File: src/rtl/r5fp_isqrt_pkg.sv
// r5fp_isqrt_pkg: state encoding and counter-width helper for the sequential integer square root.
package r5fp_isqrt_pkg;
  typedef enum logic [1:0] {IDLE, BUSY, DONE} state_t;
  function automatic int clog2(input int n);
    int r = 0;
    while ((1 << r) < n) r++;
    return r;
  endfunction
endpackage

File: src/rtl/r5fp_isqrt_step.sv
// r5fp_isqrt_step: one restoring square-root iteration, producing one root bit.
module r5fp_isqrt_step #(
  parameter int W = 14
) (
  input  logic [W:0]   r,
  input  logic [W-1:0] q,
  input  logic [1:0]   bits,
  output logic [W:0]   r_nxt,
  output logic [W-1:0] q_nxt
);
  logic [W+2:0] t;
  logic [W+2:0] trial;
  logic         ge;
  // r[W] is zero whenever a step is taken, so widening t keeps the result exact
  assign t     = {r, bits};
  assign trial = {1'b0, q, 2'b01};
  assign ge    = t >= trial;
  assign r_nxt = (W+1)'(ge ? t - trial : t);
  assign q_nxt = {q[W-2:0], ge};
endmodule

File: src/rtl/r5fp_int_sqrt_seq.sv
// r5fp_int_sqrt_seq: iterative floor(sqrt({D,W'b0})) with remainder, one root bit per cycle.
// Optional R5FP_ISQRT_ZERO_BYPASS_EN: a zero radicand completes in a single edge.
module r5fp_int_sqrt_seq
  import r5fp_isqrt_pkg::*;
#(
  parameter int W = 14
) (
  input  logic         clk,
  input  logic         reset,
  input  logic [W-1:0] D_i,
  input  logic         strobe_i,
  output logic [W-1:0] Quo_o,
  output logic [W:0]   Rem_o,
  output logic         done_o,
  output logic         ready_o
);
  localparam int CW = clog2(W);
  state_t         state, state_nxt;
  logic [2*W-1:0] rad;
  logic [W-1:0]   q, q_nxt;
  logic [W:0]     r, r_nxt;
  logic [CW-1:0]  cnt;
  logic           accept, last, zero_byp;
  assign ready_o = state != BUSY;
  assign done_o  = state == DONE;
  assign accept  = ready_o && strobe_i;
  assign last    = cnt == '0;
`ifdef R5FP_ISQRT_ZERO_BYPASS_EN
  assign zero_byp = D_i == '0;
`else
  assign zero_byp = 1'b0;
`endif
  r5fp_isqrt_step #(.W(W)) u_step (
    .r     (r),
    .q     (q),
    .bits  (rad[2*W-1 -: 2]),
    .r_nxt (r_nxt),
    .q_nxt (q_nxt)
  );
  always_comb begin
    state_nxt = state;
    if (accept) state_nxt = zero_byp ? DONE : BUSY;
    else if (state == DONE) state_nxt = IDLE;
    else if (state == BUSY && last) state_nxt = DONE;
  end
  always_ff @(posedge clk or posedge reset) begin
    if (reset) begin
      state <= IDLE;
      rad   <= '0;
      q     <= '0;
      r     <= '0;
      cnt   <= '0;
      Quo_o <= '0;
      Rem_o <= '0;
    end else begin
      state <= state_nxt;
      if (accept) begin
        rad <= {D_i, {W{1'b0}}};
        q   <= '0;
        r   <= '0;
        cnt <= CW'(W - 1);
        if (zero_byp) begin
          Quo_o <= '0;
          Rem_o <= '0;
        end
      end else if (state == BUSY) begin
        rad <= rad << 2;
        q   <= q_nxt;
        r   <= r_nxt;
        if (!last) cnt <= cnt - CW'(1);
        if (last) begin
          Quo_o <= q_nxt;
          Rem_o <= r_nxt;
        end
      end
    end
  end
  w_even: assert property (@(posedge clk) (W % 2) == 0);
endmodule

File: config.mk
export PLATFORM = asap7
export DESIGN_NAME = r5fp_int_sqrt_seq
export DESIGN_NICKNAME = d
export VERILOG_FILES = /design/src/rtl/r5fp_isqrt_pkg.sv /design/src/rtl/r5fp_isqrt_step.sv /design/src/rtl/r5fp_int_sqrt_seq.sv
export SDC_FILE = /design/constraint.sdc
export NUM_CORES = 1
export LEC_CHECK = 0
export BUFFER_PORTS_ARGS = -buffer_cell BUFx2_ASAP7_75t_R
export CAP_MARGIN = 20
export CORE_MARGIN = 1
export CORE_UTILIZATION = 25
export CORNER = WC
export DETAILED_ROUTE_END_ITERATION = 8
export SLEW_MARGIN = 0
export SYNTH_ARGS = -nofsm -noshare
export SYNTH_HDL_FRONTEND = slang
export SYNTH_SLANG_ARGS = --single-unit
File: constraint.sdc
# times in ps, capacitances in fF
create_clock -name clk -period 686 [get_ports clk]
set_input_delay 68.6 -clock clk [delete_from_list [all_inputs] [get_ports clk]]
set_output_delay 68.6 -clock clk [all_outputs]
set_load 2 [all_outputs]
File: asap7_excerpts/config.mk
# From asap7/config.mk (excerpt)
# The design's config.mk overrides what is set with ?=.
export DONT_USE_CELLS          = *x1p*_ASAP7* *xp*_ASAP7*
export DONT_USE_CELLS          += SDF* ICG*
export MIN_ROUTING_LAYER       ?= M2
export MIN_CLK_ROUTING_LAYER   ?= M4
export MAX_ROUTING_LAYER       ?= M7
File: asap7_excerpts/tech.lef
# From asap7/lef/asap7_tech_1x_201209.lef (excerpt)
LAYER M1
  TYPE ROUTING ;
  DIRECTION VERTICAL ;
  PITCH 0.036 ;
  WIDTH 0.018 ;
END M1
LAYER M2
  TYPE ROUTING ;
  DIRECTION HORIZONTAL ;
  WIDTH 0.018 ;
  PITCH 0.045 0.036 ;
END M2
LAYER M3
  TYPE ROUTING ;
  DIRECTION VERTICAL ;
  PITCH 0.036 ;
  WIDTH 0.018 ;
END M3
LAYER M4
  TYPE ROUTING ;
  DIRECTION HORIZONTAL ;
  PITCH 0.048 ;
  WIDTH 0.024 ;
END M4
LAYER M5
  TYPE ROUTING ;
  DIRECTION VERTICAL ;
  PITCH 0.048 ;
  WIDTH 0.024 ;
END M5
LAYER M6
  TYPE ROUTING ;
  DIRECTION HORIZONTAL ;
  PITCH 0.064 ;
  WIDTH 0.032 ;
END M6
LAYER M7
  TYPE ROUTING ;
  DIRECTION VERTICAL ;
  PITCH 0.064 ;
  WIDTH 0.032 ;
  TYPE ROUTING ;
  DIRECTION VERTICAL ;
END M7
# From asap7/lef/asap7sc7p5t_28_R_1x_220121a.lef (excerpt)
SITE asap7sc7p5t
  CLASS CORE ;
  SIZE 0.054 BY 0.270 ;
END asap7sc7p5t
File: asap7_excerpts/setRC.tcl
# From asap7/setRC.tcl (excerpt)
# kohm/um and fF/um, for estimates until the routed wires are extracted.
set_layer_rc -layer M2 -resistance 4.62311E-02 -capacitance 1.84542E-01
set_layer_rc -layer M3 -resistance 3.63251E-02 -capacitance 1.53955E-01
set_layer_rc -layer M4 -resistance 2.03083E-02 -capacitance 1.89434E-01
set_layer_rc -layer M5 -resistance 1.93005E-02 -capacitance 1.71593E-01
set_layer_rc -layer M6 -resistance 1.18619E-02 -capacitance 1.76146E-01
set_layer_rc -layer M7 -resistance 1.25311E-02 -capacitance 1.47030E-01
set_wire_rc -signal -resistance 3.23151E-02 -capacitance 1.73323E-01
set_wire_rc -clock -resistance 5.13971E-02 -capacitance 1.44549E-01
File: asap7_excerpts/cells.lib
/* Parts of the Liberty data used for synthesis and timing (excerpt, values as in the source). It
   holds, for a selection of cell families, the type with the most total area after synthesis (run
   1). It also covers part of the worst setup path after synthesis (run 1). Delay tables are given
   for some arcs of that path, cut to the rows and columns near its slews and loads. Of an arc's
   conditions, only those that set its delay on the path are kept. All files have the units and
   conditions of the first. Everything else is left out. */
/* asap7/lib/NLDM/asap7sc7p5t_SEQ_RVT_SS_nldm_220123.lib */
library (asap7sc7p5t_SEQ_RVT_SS_nldm_220123) {
  delay_model : table_lookup;
  capacitive_load_unit (1,ff);
  leakage_power_unit : "1pW";
  time_unit : "1ps";
  voltage_unit : "1V";
  nom_temperature : 100;
  nom_voltage : 0.63;
  operating_conditions (PVT_0P63V_100C) {
    process : 1;
    temperature : 100;
    voltage : 0.63;
  }
  lu_table_template (delay_template_7x7) {
    variable_1 : input_net_transition;
    variable_2 : total_output_net_capacitance;
  }
  cell (DFFASRHQNx1_ASAP7_75t_R) {
    area : 0.37908;
    leakage_power () {
      value : 4004.39;
    }
    pin (QN) {
      direction : output;
      function : "IQN";
      timing () {
        related_pin : "CLK";
        timing_sense : non_unate;
        timing_type : rising_edge;
        cell_fall (delay_template_7x7) {
          index_1 ("5, 10");
          index_2 ("1.44, 2.88, 5.76");
          values ( \
            "89.6984, 103.894, 124.444", \
            "91.5516, 105.75, 126.286" \
          );
        }
      }
    }
    pin (CLK) {
      direction : input;
      capacitance : 0.433982;
      rise_capacitance : 0.433982;
      fall_capacitance : 0.433396;
    }
    pin (D) {
      direction : input;
      capacitance : 0.527811;
      rise_capacitance : 0.527811;
      fall_capacitance : 0.521693;
    }
    pin (RESETN) {
      direction : input;
      capacitance : 0.704025;
      rise_capacitance : 0.704025;
      fall_capacitance : 0.701066;
    }
    pin (SETN) {
      direction : input;
      capacitance : 1.02641;
      rise_capacitance : 1.02641;
      fall_capacitance : 1.0259;
    }
    ff (IQN,IQNN) {
      clear : "!SETN";
      clocked_on : "CLK";
      next_state : "!D";
      preset : "!RESETN";
    }
  }
}
/* asap7/lib/NLDM/asap7sc7p5t_SIMPLE_RVT_SS_nldm_211120.lib.gz */
library (asap7sc7p5t_SIMPLE_RVT_SS_nldm_211120) {
  lu_table_template (delay_template_7x7_x1) {
    variable_1 : input_net_transition;
    variable_2 : total_output_net_capacitance;
  }
  cell (FAx1_ASAP7_75t_R) {
    area : 0.20412;
    pin (CON) {
      direction : output;
      function : "(!A * !B) + (!A * !CI) + (!B * !CI)";
      timing () {
        related_pin : "A";
        timing_sense : negative_unate;
        timing_type : combinational;
        when : "(!B * CI)";
        cell_fall (delay_template_7x7_x1) {
          index_1 ("20, 40, 80");
          index_2 ("1.44, 2.88");
          values ( \
            "31.8265, 44.6516", \
            "37.3013, 50.1019", \
            "46.6109, 60.6849" \
          );
        }
      }
    }
    pin (SN) {
      direction : output;
      function : "(A * B * !CI) + (A * !B * CI) + (!A * B * CI) + (!A * !B * !CI)";
    }
    pin (A) {
      direction : input;
      capacitance : 1.68142;
      rise_capacitance : 1.68142;
      fall_capacitance : 1.67812;
    }
    pin (B) {
      direction : input;
      capacitance : 1.83977;
      rise_capacitance : 1.83875;
      fall_capacitance : 1.83977;
    }
    pin (CI) {
      direction : input;
      capacitance : 1.3961;
      rise_capacitance : 1.3915;
      fall_capacitance : 1.3961;
    }
  }
  cell (NAND2x1_ASAP7_75t_R) {
    area : 0.08748;
    leakage_power () {
      value : 1019.9;
    }
    pin (Y) {
      direction : output;
      function : "(!A) + (!B)";
      timing () {
        related_pin : "B";
        timing_sense : negative_unate;
        timing_type : combinational;
        cell_fall (delay_template_7x7_x1) {
          index_1 ("80, 160");
          index_2 ("1.44, 2.88, 5.76");
          values ( \
            "29.4689, 40.4363, 56.6554", \
            "38.0318, 53.0942, 75.6394" \
          );
        }
      }
    }
    pin (A) {
      direction : input;
      capacitance : 0.924899;
      rise_capacitance : 0.924899;
      fall_capacitance : 0.89242;
    }
    pin (B) {
      direction : input;
      capacitance : 0.924444;
      rise_capacitance : 0.924352;
      fall_capacitance : 0.924444;
    }
  }
  cell (OR2x2_ASAP7_75t_R) {
    area : 0.08748;
    pin (Y) {
      direction : output;
      function : "(A) + (B)";
      timing () {
        related_pin : "B";
        timing_sense : positive_unate;
        timing_type : combinational;
        cell_fall (delay_template_7x7_x1) {
          index_1 ("20, 40, 80");
          index_2 ("1.44, 2.88, 5.76");
          values ( \
            "38.7949, 44.0292, 52.6406", \
            "45.0362, 50.2291, 58.7949", \
            "54.9314, 60.3567, 69.2034" \
          );
        }
      }
    }
    pin (A) {
      direction : input;
      capacitance : 0.473034;
      rise_capacitance : 0.464643;
      fall_capacitance : 0.473034;
    }
    pin (B) {
      direction : input;
      capacitance : 0.486821;
      rise_capacitance : 0.486821;
      fall_capacitance : 0.485815;
    }
  }
  cell (XNOR2x2_ASAP7_75t_R) {
    area : 0.16038;
    leakage_power () {
      value : 3279.96;
    }
    pin (Y) {
      direction : output;
      function : "(A * B) + (!A * !B)";
    }
    pin (A) {
      direction : input;
      capacitance : 0.902191;
      rise_capacitance : 0.901377;
      fall_capacitance : 0.902191;
    }
    pin (B) {
      direction : input;
      capacitance : 0.858791;
      rise_capacitance : 0.858791;
      fall_capacitance : 0.773648;
    }
  }
}
* The excerpt's cells in the synthesized netlist (run 1)
** Instances and area
- DFFASRHQNx1 :: count 78, area 29.568 um^2
- XNOR2x2 :: count 22, area 3.528 um^2
- NAND2x1 :: count 35, area 3.062 um^2
- OR2x2 :: count 10, area 0.875 um^2
- FAx1 :: count 1, area 0.204 um^2
- types not in the excerpt (31) :: count 316, area 30.414 um^2
- all cells :: count 462, area 67.651 um^2

* Worst setup path after synthesis (run 1), arc by arc
Ideal clock, no wire load.
** Start of the path
- Path kind :: register -> register
- Clock arrival at the launching flip-flop :: 0.0 ps
** Arcs
- DFFASRHQNx1 :: timing arc CLK->QN, edge in and out rise->fall, slew at the input 0.0 ps, load 3.26 fF, cell delay 104.8 ps, output arrival 104.8 ps
- INVx1 :: timing arc A->Y, edge in and out fall->rise, slew at the input 63.7 ps, load 3.04 fF, cell delay 45.7 ps, output arrival 150.5 ps
- FAx1 :: timing arc A->CON, edge in and out rise->fall, slew at the input 57.6 ps, load 1.75 fF, cell delay 44.3 ps, output arrival 194.7 ps
- OR2x2 :: timing arc B->Y, edge in and out fall->fall, slew at the input 63.6 ps, load 0.48 fF, cell delay 47.3 ps, output arrival 242.0 ps
- AO221x1 :: timing arc B1->Y, edge in and out fall->fall, slew at the input 14.5 ps, load 0.99 fF, cell delay 45.6 ps, output arrival 287.6 ps
- AND4x1 :: timing arc B->Y, edge in and out fall->fall, slew at the input 22.8 ps, load 0.47 fF, cell delay 26.6 ps, output arrival 314.2 ps
- OR2x2 :: timing arc A->Y, edge in and out fall->fall, slew at the input 10.7 ps, load 3.09 fF, cell delay 42.9 ps, output arrival 357.1 ps
- NAND2x1 :: timing arc A->Y, edge in and out fall->rise, slew at the input 25.8 ps, load 4.97 fF, cell delay 50.2 ps, output arrival 407.2 ps
- NAND2x1 :: timing arc B->Y, edge in and out rise->fall, slew at the input 81.6 ps, load 4.74 fF, cell delay 51.2 ps, output arrival 458.5 ps
- OR3x1 :: timing arc C->Y, edge in and out fall->fall, slew at the input 62.8 ps, load 0.37 fF, cell delay 50.6 ps, output arrival 509.0 ps
- OA211x2 :: timing arc C->Y, edge in and out fall->fall, slew at the input 16.2 ps, load 1.12 fF, cell delay 57.6 ps, output arrival 566.6 ps
- BUFx6f :: timing arc A->Y, edge in and out fall->fall, slew at the input 22.9 ps, load 0.52 fF, cell delay 27.0 ps, output arrival 593.6 ps
** End of the path
- Arrival :: 593.6 ps
- Data required time :: 675.4 ps
- Slack :: 81.8 ps

==> results of run 1 <==
==> sequential cells by signal, indices dropped and copies added, names as in the netlist <==
name   flops
q         14
Quo_o     14
Rem_o     15
rad       14
cnt        4
r         15
state      2
==> layout make-up <==
| type | instances | area share (%) |
|---|---|---|
| clock inverters | 4 | 0.432 |
| clock buffers | 12 | 1.80 |
| flip-flops and latches | 78 | 38.1 |
| well taps | 120 | 4.51 |
| tie cells | 78 | 4.39 |
| repair buffers | 58 | 5.46 |
| inverters | 55 | 3.15 |
| multi-input cells | 294 | 42.2 |
==> worst max-delay path: stages (launching register included) <==
cell and delay [ps]:
DFFASRHQNx1 119, INVx1 50, FAx1 51, AND2x2 47
AO221x1 53, AND4x1 29, OR2x2 45, NAND2x1 58
NAND2x1 73, NAND2x1 56, AO31x2 38
==> path summary, 6_finish.rpt <==
path / startpoint / endpoint / slack [ps] / cells after the start
setup reg to reg: q[0]$_DFFE_PP0P_ / r[11]$_DFFE_PP0P_ / 39 / 10
hold / removal: D_i[1] / rad[15]$_DFFE_PP0P_ / 18 / 2
min in group asynchronous: reset / rad[22]$_DFFE_PP0P_ / 20 / 2
hold reg to reg: rad[25]$_DFFE_PP0P_ / rad[27]$_DFFE_PP0P_ / 81 / 1
setup / recovery: q[0]$_DFFE_PP0P_ / r[11]$_DFFE_PP0P_ / 39 / 10
max in group asynchronous: reset / Rem_o[6]$_DFFE_PP0P_ / 485 / 3
==> synth_stat cells <==
cell / number / area [um^2]
AO221x2: 1 / 0.160
INVx1: 55 / 2.41
AOI211x1: 1 / 0.175
NAND2x1: 35 / 3.06
AO21x1: 20 / 1.75
NAND3x1: 1 / 0.160
AOI21x1: 19 / 2.22
XNOR2x2: 22 / 3.53
OR2x4: 1 / 0.117
BUFx4f: 1 / 0.117
AND3x1: 10 / 0.875
XOR2x2: 1 / 0.160
OR3x1: 25 / 2.19
AND4x1: 5 / 0.510
BUFx6f: 5 / 0.729
OAI21x1: 14 / 1.63
DFFASRHQNx1: 78 / 29.6
TIEHIx1: 1 / 0.0437
AND2x4: 3 / 0.437
AOI221x1: 2 / 0.408
BUFx2: 27 / 1.97
AND2x2: 31 / 2.71
BUFx3: 1 / 0.0875
OA21x2: 25 / 2.55
FAx1: 1 / 0.204
XNOR2x1: 8 / 1.40
AO31x2: 2 / 0.467
AO221x1: 8 / 1.17
AO22x1: 7 / 0.919
OR2x2: 10 / 0.875
MAJx2: 3 / 0.394
OA211x2: 18 / 2.10
AND5x1: 1 / 0.117
AO32x1: 10 / 1.17
OAI22x1: 7 / 1.02
NOR2x1: 3 / 0.262
==> routing by layer <==
| metal | wire (um) | share of wire (%) | up-vias | GRT usage, % |
|---|---|---|---|---|
| M1 | - | - | 1694 | - |
| M2 | 594 | 41 | 2721 | 12.5 |
| M3 | 698 | 49 | 212 | 9.90 |
| M4 | 118 | 8.2 | 30 | 1.83 |
| M5 | 27 | 1.9 | 0 | 1.04 |
| M6 | 0 | 0 | 0 | 0 |
| M7 | 0 | 0 | - | 0 |
==> cell families (layout without fill, tap and decap cells) <==
| group | count (synthesis) | in the layout | synth area share (%) |
|---|---|---|---|
| AO/OA/AOI/OAI | 134 | 134 | 23.3 |
| XOR/XNOR | 31 | 31 | 7.52 |
| adder cells (fa/ha/maj) | 4 | 4 | 0.884 |
| buffers and inverters | 89 | 129 | 7.84 |
| flip-flops | 78 | 78 | 43.7 |
| other | 1 | 78 | 0.0647 |
| AND/OR/NAND/NOR | 125 | 125 | 16.7 |
==> stage by stage <==
| step | instances | util (%) | instance area, um^2 | setup WS (ps) |
|---|---|---|---|---|
| after CTS | 699 | 29.2 | 77.6 | 47.0 |
| after global placement | 683 | 28.5 | 75.9 | 68.1 |
| after global routing | 699 | 29.2 | 77.6 | 18.1 |
| after floorplan | 539 | - | 71.0 | 81.8 |
| final | 699 | 29.2 | 77.6 | 39.2 |
| after detailed placement | 683 | 28.5 | 75.9 | 51.5 |
==> layout by cell type (no fill, tap or decap), types with 2 or more instances in the layout <==
| master | instances |
|---|---|
| MAJx2 | 3 |
| AND4x1 | 5 |
| XNOR2x2 | 22 |
| BUFx4 | 9 |
| AO31x2 | 2 |
| AOI21x1 | 19 |
| AO22x1 | 7 |
| OAI21x1 | 14 |
| BUFx10 | 2 |
| AO221x1 | 8 |
| OR3x1 | 25 |
| OA21x2 | 25 |
| OR2x2 | 10 |
| AO21x1 | 20 |
| BUFx2 | 58 |
| XNOR2x1 | 8 |
| AND2x2 | 31 |
| INVx3 | 3 |
| OA211x2 | 18 |
| INVx1 | 53 |
| DFFASRHQNx1 | 78 |
| AND2x4 | 3 |
| NOR2x1 | 3 |
| AO32x1 | 10 |
| TIEHIx1 | 78 |
| AOI221x1 | 2 |
| AND3x1 | 10 |
| OAI22x1 | 7 |
| NAND2x1 | 35 |
==> key figures, run 1 <==
GRT
  • Total grt overflow: 0
  • GRT Util Overall: a little over 5%
  • Vias in the first global route: 4,202
  • First-pass GRT wire length: approximately 2.2 mm
  • Pin count of the biggest net entering global routing: 47

Routing
  • Final wirelength: 1.44 mm
  • Drt pass-1 iters: 3
  • Routed via count: ~4,700
  • Routed length per instance: roughly 2 um
  • Initial DRC Count: between 90 and 100
  • Routed Antenna Nets: 0
  • Vias per inst: around 6.7
  • # DRC: 0

Floorplanning
  • Core area: around 270 um^2
  • Die Y: 18.5 um
  • Ports: 48
  • Core Rows: 60
  • Initial core utilization: 25.4%
  • Die Width: approximately 18 um
  • Die area: between 300 and 400 um^2

Clock tree
  • Clk sinks: slightly below 80
  • Hold Buf Count CTS: 0
  • Setup Fix Bufs, Post-CTS: 0
  • Post-cts gate resize count: 0
  • Largest buffer count on any clock path: 2
  • Worst-path clk slew: 37 ps
  • Cts bufs inserted: 9
  • Skew-Pair Late Insertion Delay: approximately 95 ps
  • # H-tree levels: 3
  • TritonCTS clock tree: built
  • Clk root buf: BUFx4

STA
  • Max Clock Freq: between 1500 and 2000 MHz
  • Setup Total Neg Slack: 0 ps
  • RSZ-0062 raised after global routing: no
  • Worst Skew: between 6 and 7 ps
  • Final Hold Slack: ~18 ps
  • Tcrit/Tclk final: 94.3%
  • Period minus WS final: about 650 ps
  • Final setup fails: 0
  • Slew margin rel.: between 30 and 40%
  • Max Slew Vio Count: 0
  • Endpoints failing hold: 0
  • Worst-margin pin slew: 223 ps

Critical path
  • Worst EP required: roughly 750 ps
  • CP Data Arrival Time: between 700 and 800 ps
  • CP Max Fanout: 8
  • Worst setup SP type: register
  • Kind of critical path: register to register
  • Kind of end point of the critical path: register

Synth
  • Number of synthesized register bits: 78
  • Synth Warn #: 1
  • Mapped Area: around 68 um^2
  • Post-synthesis area per instance: roughly 0.15 um^2
  • Library cells used by synthesis: 36
  • Post-synthesis sequential area ratio: roughly 44%
  • Cell count after synthesis: around 460

Hold path
  • Hold Path Class: primary input to register

Placement
  • Hpwl dp: between 1 and 1.5 mm
  • Final GP Congestion: 0.573
  • # port buffers: 47

Cells and area
  • Register Area: just under 30 um^2
  • Number of diodes: 0
  • Final nets: between 500 and 600
  • Layout cell share with drive strength beyond 1: about a third
  • Area Overhead vs Synth: 14.8%
  • Fill count: between 1,000 and 1,500
  • Footprint of the multi-input gates: around 33 um^2

Flow run
  • Number of max-cap violations: 0

Status
  • Status: finished clean
Power of run 1 is left out: the tool's default activity adds up to more than one toggle a clock period on the data nets, which glitch-free logic cannot reach.
==> run 2, diff against run 1 <==
Settings changed: REMOVE_ABC_BUFFERS from default to 1.
==> key figures, run 2 (synthesis results as in run 1) <==
Status
  • Status: finished clean

Routing
  • Routed length per instance: 2.00 um (-2.8%)
  • Initial DRC Count: 185 (+100%)
  • Routed Antenna Nets: 0 (unchanged)
  • Routed via count: 4,556 (-2.2%)
  • Drt pass-1 iters: 4 (+1)
  • Vias per inst: 6.54 (-1.9%)
  • Final wirelength: 1.39 mm (-3.1%)
  • # DRC: 0 (unchanged)

Clock tree
  • Hold Buf Count CTS: 0 (unchanged)
  • Clk root buf: BUFx4
  • Cts bufs inserted: 9 (unchanged)
  • Setup Fix Bufs, Post-CTS: 0 (unchanged)
  • Worst-path clk slew: 35 ps (-2 ps)
  • Clk sinks: 78 (unchanged)
  • # H-tree levels: 3 (unchanged)
  • TritonCTS clock tree: built
  • Largest buffer count on any clock path: 2 (unchanged)
  • Skew-Pair Late Insertion Delay: 94 ps (-2 ps)
  • Post-cts gate resize count: 0 (unchanged)

Critical path
  • Cell chain of the critical path: INVx1 -> FAx1 -> OR2x2 -> AO221x1 -> AND4x1 -> OR2x2 -> NAND2x1 -> NAND2x1 -> NAND2x1 -> AO31x2
  • Worst EP required: 751 ps (-3 ps)
  • CP Data Arrival Time: 700 ps (-14 ps)
  • Kind of critical path: register to register
  • CP Max Fanout: 8 (unchanged)
  • R2R Setup Slk: 51 ps (+12 ps)
  • CP max stage delay: 123 ps (+3 ps)
  • Crit Reg-Reg Endpoint: Rem_o[11]$_DFFE_PP0P_
  • Kind of end point of the critical path: register
  • CP max-delay cell: DFFASRHQNx1
  • Worst setup SP type: register
  • Reg-to-Reg Start: q[0]$_DFFE_PP0P_
  • R2R depth: 10 (unchanged)
  • CP dominant cell by count: NAND2x1

Cells and area
  • Area Overhead vs Synth: 14.4%
  • Most frequent cells in the layout: DFFASRHQNx1 (78), TIEHIx1 (78), BUFx2 (59)
  • Layout cell share with drive strength beyond 1: 33.1% (-0.23 points)
  • Biggest regs: Rem_o x15, r x15
  • Final nets: 592 (unchanged)
  • Number of diodes: 0 (unchanged)

GRT
  • Total grt overflow: 0 (unchanged)
  • Vias in the first global route: 4,077 (-3.0%)
  • First-pass GRT wire length: 2.20 mm (-1.7%)
  • Pin count of the biggest net entering global routing: 45 (-4.3%)
  • GRT Util Overall: 5.09% (-0.059 points)

Floorplanning
  • Die Width: 18.5 um (unchanged)
  • Ports: 48 (unchanged)
  • Core Rows: 60 (unchanged)
  • Die Y: 18.5 um (unchanged)
  • Initial core utilization: 25.4% (unchanged)
  • Core area: 266 um^2 (unchanged)
  • Die area: 340 um^2 (unchanged)

STA
  • Max Clock Freq: 1570 MHz (+1.8%)
  • Worst-margin pin slew: 218 ps (-4.59 ps)
  • Period minus WS final: 635 ps (-11.6 ps)
  • RSZ-0062 raised after global routing: no
  • Worst Skew: 6.25 ps (-0.436 ps)
  • Tcrit/Tclk final: 92.6% (-1.7 points)
  • Final setup fails: 0 (unchanged)
  • Slew margin rel.: 31.8% (+1.4 points)
  • Endpoints failing hold: 0 (unchanged)
  • Setup Total Neg Slack: 0 ps (unchanged)
  • Max Slew Vio Count: 0 (unchanged)

Hold path
  • Hold Path Class: primary input to async pin

Flow run
  • Number of max-cap violations: 0 (unchanged)

Placement
  • # port buffers: 47 (unchanged)
  • Final GP Congestion: 0.546 (-4.7%)
  • Hpwl dp: 1.02 mm (+0.96%)
-- run 2: changes by cell type in the layout (fill, tap and decap cells not counted) --
| cell | delta |
|---|---|
| INVx3 | -1 |
| BUFx10 | -2 |
| BUFx8 | +2 |
| INVx4 | -1 |
| INVx5 | -1 |
| BUFx2 | +1 |
-- run 2: metal layers --
metal / share of wire (%) / GRT usage, % / wire [um]
M2: 42 / 12.3 / 581
M3: 48 / 9.59 / 675
M4: 7.4 / 1.56 / 103
M5: 2.3 / 1.57 / 32
M6: 0 / 0 / 0
M7: 0 / 0 / 0
-- run 2: area by class of cell --
type | instances | area [um^2]
clock buffers | 13 | 1.41
clock inverters | 1 | 0.0729
fillers | 1237 | 189
inverters | 55 | 2.45
multi-input cells | 294 | 32.7
flip-flops and latches | 78 | 29.6
well taps | 120 | 3.50
tie cells | 78 | 3.41
repair buffers | 58 | 4.24
-- run 2: per-stage QoR --
| stage | setup WS, ps | hold WS [ps] | cells | instance area, um^2 | util [%] |
|---|---|---|---|---|---|
| after detailed placement | 61.1 | 81.9 | 683 | 75.9 | 28.5 |
| final | 50.7 | 12.0 | 697 | 77.4 | 29.1 |
| after global placement | 76.1 | 82.1 | 683 | 75.9 | 28.5 |
| after CTS | 58.6 | 13.2 | 697 | 77.4 | 29.1 |
| after global routing | 31.3 | 8.14 | 697 | 77.4 | 29.1 |
| after floorplan | 53.0 | 79.1 | 505 | 68.1 | - |
-- run 2: worst max-delay path, delay by kind of cell, from the launching register on --
kind | cells | cell delay [ps]
adders and majority gates | 1 | 50
AOI/OAI and AO/OA | 2 | 84
buffers and inverters | 1 | 53
DFF | 1 | 123
and+or+nand+nor | 6 | 294
-- run 2: worst max-delay path by stage --
stage	start	to	slack, ps	depth (start not counted)
6_report	q[0]$_DFFE_PP0P_	Rem_o[11]$_DFFE_PP0P_	51	10
5_1_grt	q[0]$_DFFE_PP0P_	Rem_o[11]$_DFFE_PP0P_	31	10
4_1_cts	q[0]$_DFFE_PP0P_	Rem_o[11]$_DFFE_PP0P_	59	10
3_5_place_dp	q[0]$_DFFE_PP0P_	r[5]$_DFFE_PP0P_	61	10
3_3_place_gp	q[0]$_DFFE_PP0P_	Rem_o[12]$_DFFE_PP0P_	76	10
2_1_floorplan	state[0]$_DFFE_PP0P_	rad[16]$_DFFE_PP0P_	53	5
Power of run 2 is left out for the same reason.
==> run 3, diff against run 2 <==
Settings changed: CORE_UTILIZATION 25 to 60, PLACE_DENSITY from default to 0.82.
==> key figures, run 3 (synthesis results as in run 1) <==
Status
  • Status: finished clean

STA
  • Endpoints failing hold: 0 (unchanged)
  • Worst Skew: 11.0 ps (+4.70 ps)
  • Worst setup margin: 47.4 ps (-3.36 ps)
  • Slew margin rel.: 30.8% (-1.1 points)
  • Worst-margin pin slew: 222 ps (+3.42 ps)
  • Max Slew Vio Count: 0 (unchanged)
  • Max Clock Freq: 1570 MHz (-0.53%)
  • RSZ-0062 raised after global routing: no
  • Setup Total Neg Slack: 0 ps (unchanged)
  • Period minus WS final: 639 ps (+3.36 ps)
  • Tcrit/Tclk final: 93.1% (+0.49 points)
  • Final setup fails: 0 (unchanged)

Cells and area
  • Area Overhead vs Synth: 12.9%
  • Final nets: 591 (-0.17%)
  • Most frequent cells in the layout: DFFASRHQNx1 (78), TIEHIx1 (78), BUFx2 (65)
  • Layout cell share with drive strength beyond 1: 33.2% (+0.12 points)
  • Fill count: 597 (-52%)
  • Post-Layout Cell Count: 656 (-5.9%)
  • Final instance area: 76.4 um^2 (-1.3%)
  • Biggest regs: Rem_o x15, r x15
  • Number of diodes: 0 (unchanged)

Routing
  • Routed Antenna Nets: 0 (unchanged)
  • Vias per inst: 7.09 (+8.5%)
  • Final wirelength: 1.29 mm (-7.4%)
  • # DRC: 0 (unchanged)
  • Initial DRC Count: 185 (unchanged)
  • Drt pass-1 iters: 4 (unchanged)
  • Routed length per instance: 1.97 um (-1.6%)
  • Routed via count: 4,652 (+2.1%)

Clock tree
  • Largest buffer count on any clock path: 2 (unchanged)
  • # H-tree levels: 3 (unchanged)
  • Post-cts gate resize count: 0 (unchanged)
  • Worst-path clk slew: 57 ps (+22 ps)
  • TritonCTS clock tree: built
  • Setup Fix Bufs, Post-CTS: 0 (unchanged)
  • Cts bufs inserted: 9 (unchanged)
  • Hold Buf Count CTS: 0 (unchanged)
  • Clk root buf: BUFx2
  • Skew-Pair Late Insertion Delay: 99 ps (+5 ps)
  • Clk sinks: 78 (unchanged)

GRT
  • First-pass GRT wire length: 2.11 mm (-3.9%)
  • Pin count of the biggest net entering global routing: 47 (+4.4%)
  • Vias in the first global route: 4,361 (+7.0%)
  • GRT Util Overall: 10.1% (+5.0 points)
  • Total grt overflow: 0 (unchanged)

Flow run
  • Number of max-cap violations: 0 (unchanged)

Hold path
  • Hold Path Class: primary input to register
  • Min-delay src: D_i[0]

Critical path
  • Worst EP required: 755 ps (+4 ps)
  • Setup crit start: q[0]$_DFFE_PP0P_
  • Kind of end point of the critical path: register
  • Kind of critical path: register to register
  • Reg-to-Reg Start: q[0]$_DFFE_PP0P_
  • CP dominant cell by count: NAND2x1
  • WP buf/inv: 1 (unchanged)
  • Cell chain of the critical path: INVx1 -> FAx1 -> OR2x2 -> AO221x1 -> AND4x1 -> OR2x2 -> NAND2x1 -> NAND2x1 -> NAND2x1 -> AO31x2
  • CP max stage delay: 126 ps (+3 ps)
  • Worst setup SP type: register
  • Crit path max-delay family: simple AND/OR/NAND/NOR gates
  • CP Data Arrival Time: 708 ps (+8 ps)
  • CP max-delay cell: DFFASRHQNx1
  • CP Max Fanout: 8 (unchanged)

Placement
  • Hpwl dp: 917 um (-10%)
  • # port buffers: 47 (unchanged)
  • Post-Place Setup Slack: 63.9 ps (+2.84 ps)
  • Number of cells after detailed placement: 639 (-6.4%)
  • Post-DP Area: 74.5 um^2 (-1.8%)
  • Final GP Congestion: 0.630 (+15%)

Floorplanning
  • Core area: 111 um^2 (-58%)
  • Ports: 48 (unchanged)
  • Die Width: 12.6 um (-32%)
  • Die Y: 12.6 um (-32%)
  • Die area: 159 um^2 (-53%)
  • Initial core utilization: 60.7% (+35 points)
  • Core Rows: 39 (-35%)
run 3: changes by cell type in the layout (fill, tap and decap cells not counted):
cell and change:
BUFx4 -9, BUFx2 +6, BUFx10 +3, BUFx3 +1
run 3: path summary, 6_finish.rpt:
check,endpoint,slack [ps],depth (start not counted)
max,r[11]$_DFFE_PP0P_,47,10
min,rad[14]$_DFFE_PP0P_,9,2
max reg2reg,r[11]$_DFFE_PP0P_,47,10
min reg2reg,rad[25]$_DFFE_PP0P_,74,1
max in group asynchronous,r[11]$_DFFE_PP0P_,494,3
min in group asynchronous,rad[14]$_DFFE_PP0P_,12,2
run 3: per-layer routing:
layer  routed length (um)  up-vias  global-route usage (%)
M6                      0        0                       0
M5                     38        0                    3.16
M1                      -     1693                       -
M7                      0        -                       0
M3                    662      318                    20.7
M4                    132       37                    1.92
M2                    457     2604                    23.7
run 3: layout make-up:
class	count	area [um^2]	share of cell area, %
clock inverters	1	0.0729	0.0954
multi-input cells	294	32.7	42.9
clock buffers	15	1.69	2.21
inverters	55	2.45	3.21
tie cells	78	3.41	4.47
flip-flops and latches	78	29.6	38.7
repair buffers	57	4.18	5.48
well taps	78	2.27	2.98
run 3: worst register-to-register path, stage by stage (launching register included):
cell,delay [ps]
DFFASRHQNx1,126
INVx1,52
FAx1,51
OR2x2,51
AO221x1,47
AND4x1,28
OR2x2,45
NAND2x1,59
NAND2x1,64
NAND2x1,52
AO31x2,37
run 3: stage by stage:
step                      hold slack, ps  util, %
after floorplan                     79.1        -
after global placement              81.5     66.9
after detailed placement            81.8     66.9
after CTS                           5.93     68.5
after global routing               0.261     68.5
final                               9.01     68.5
Power of run 3 is left out for the same reason.
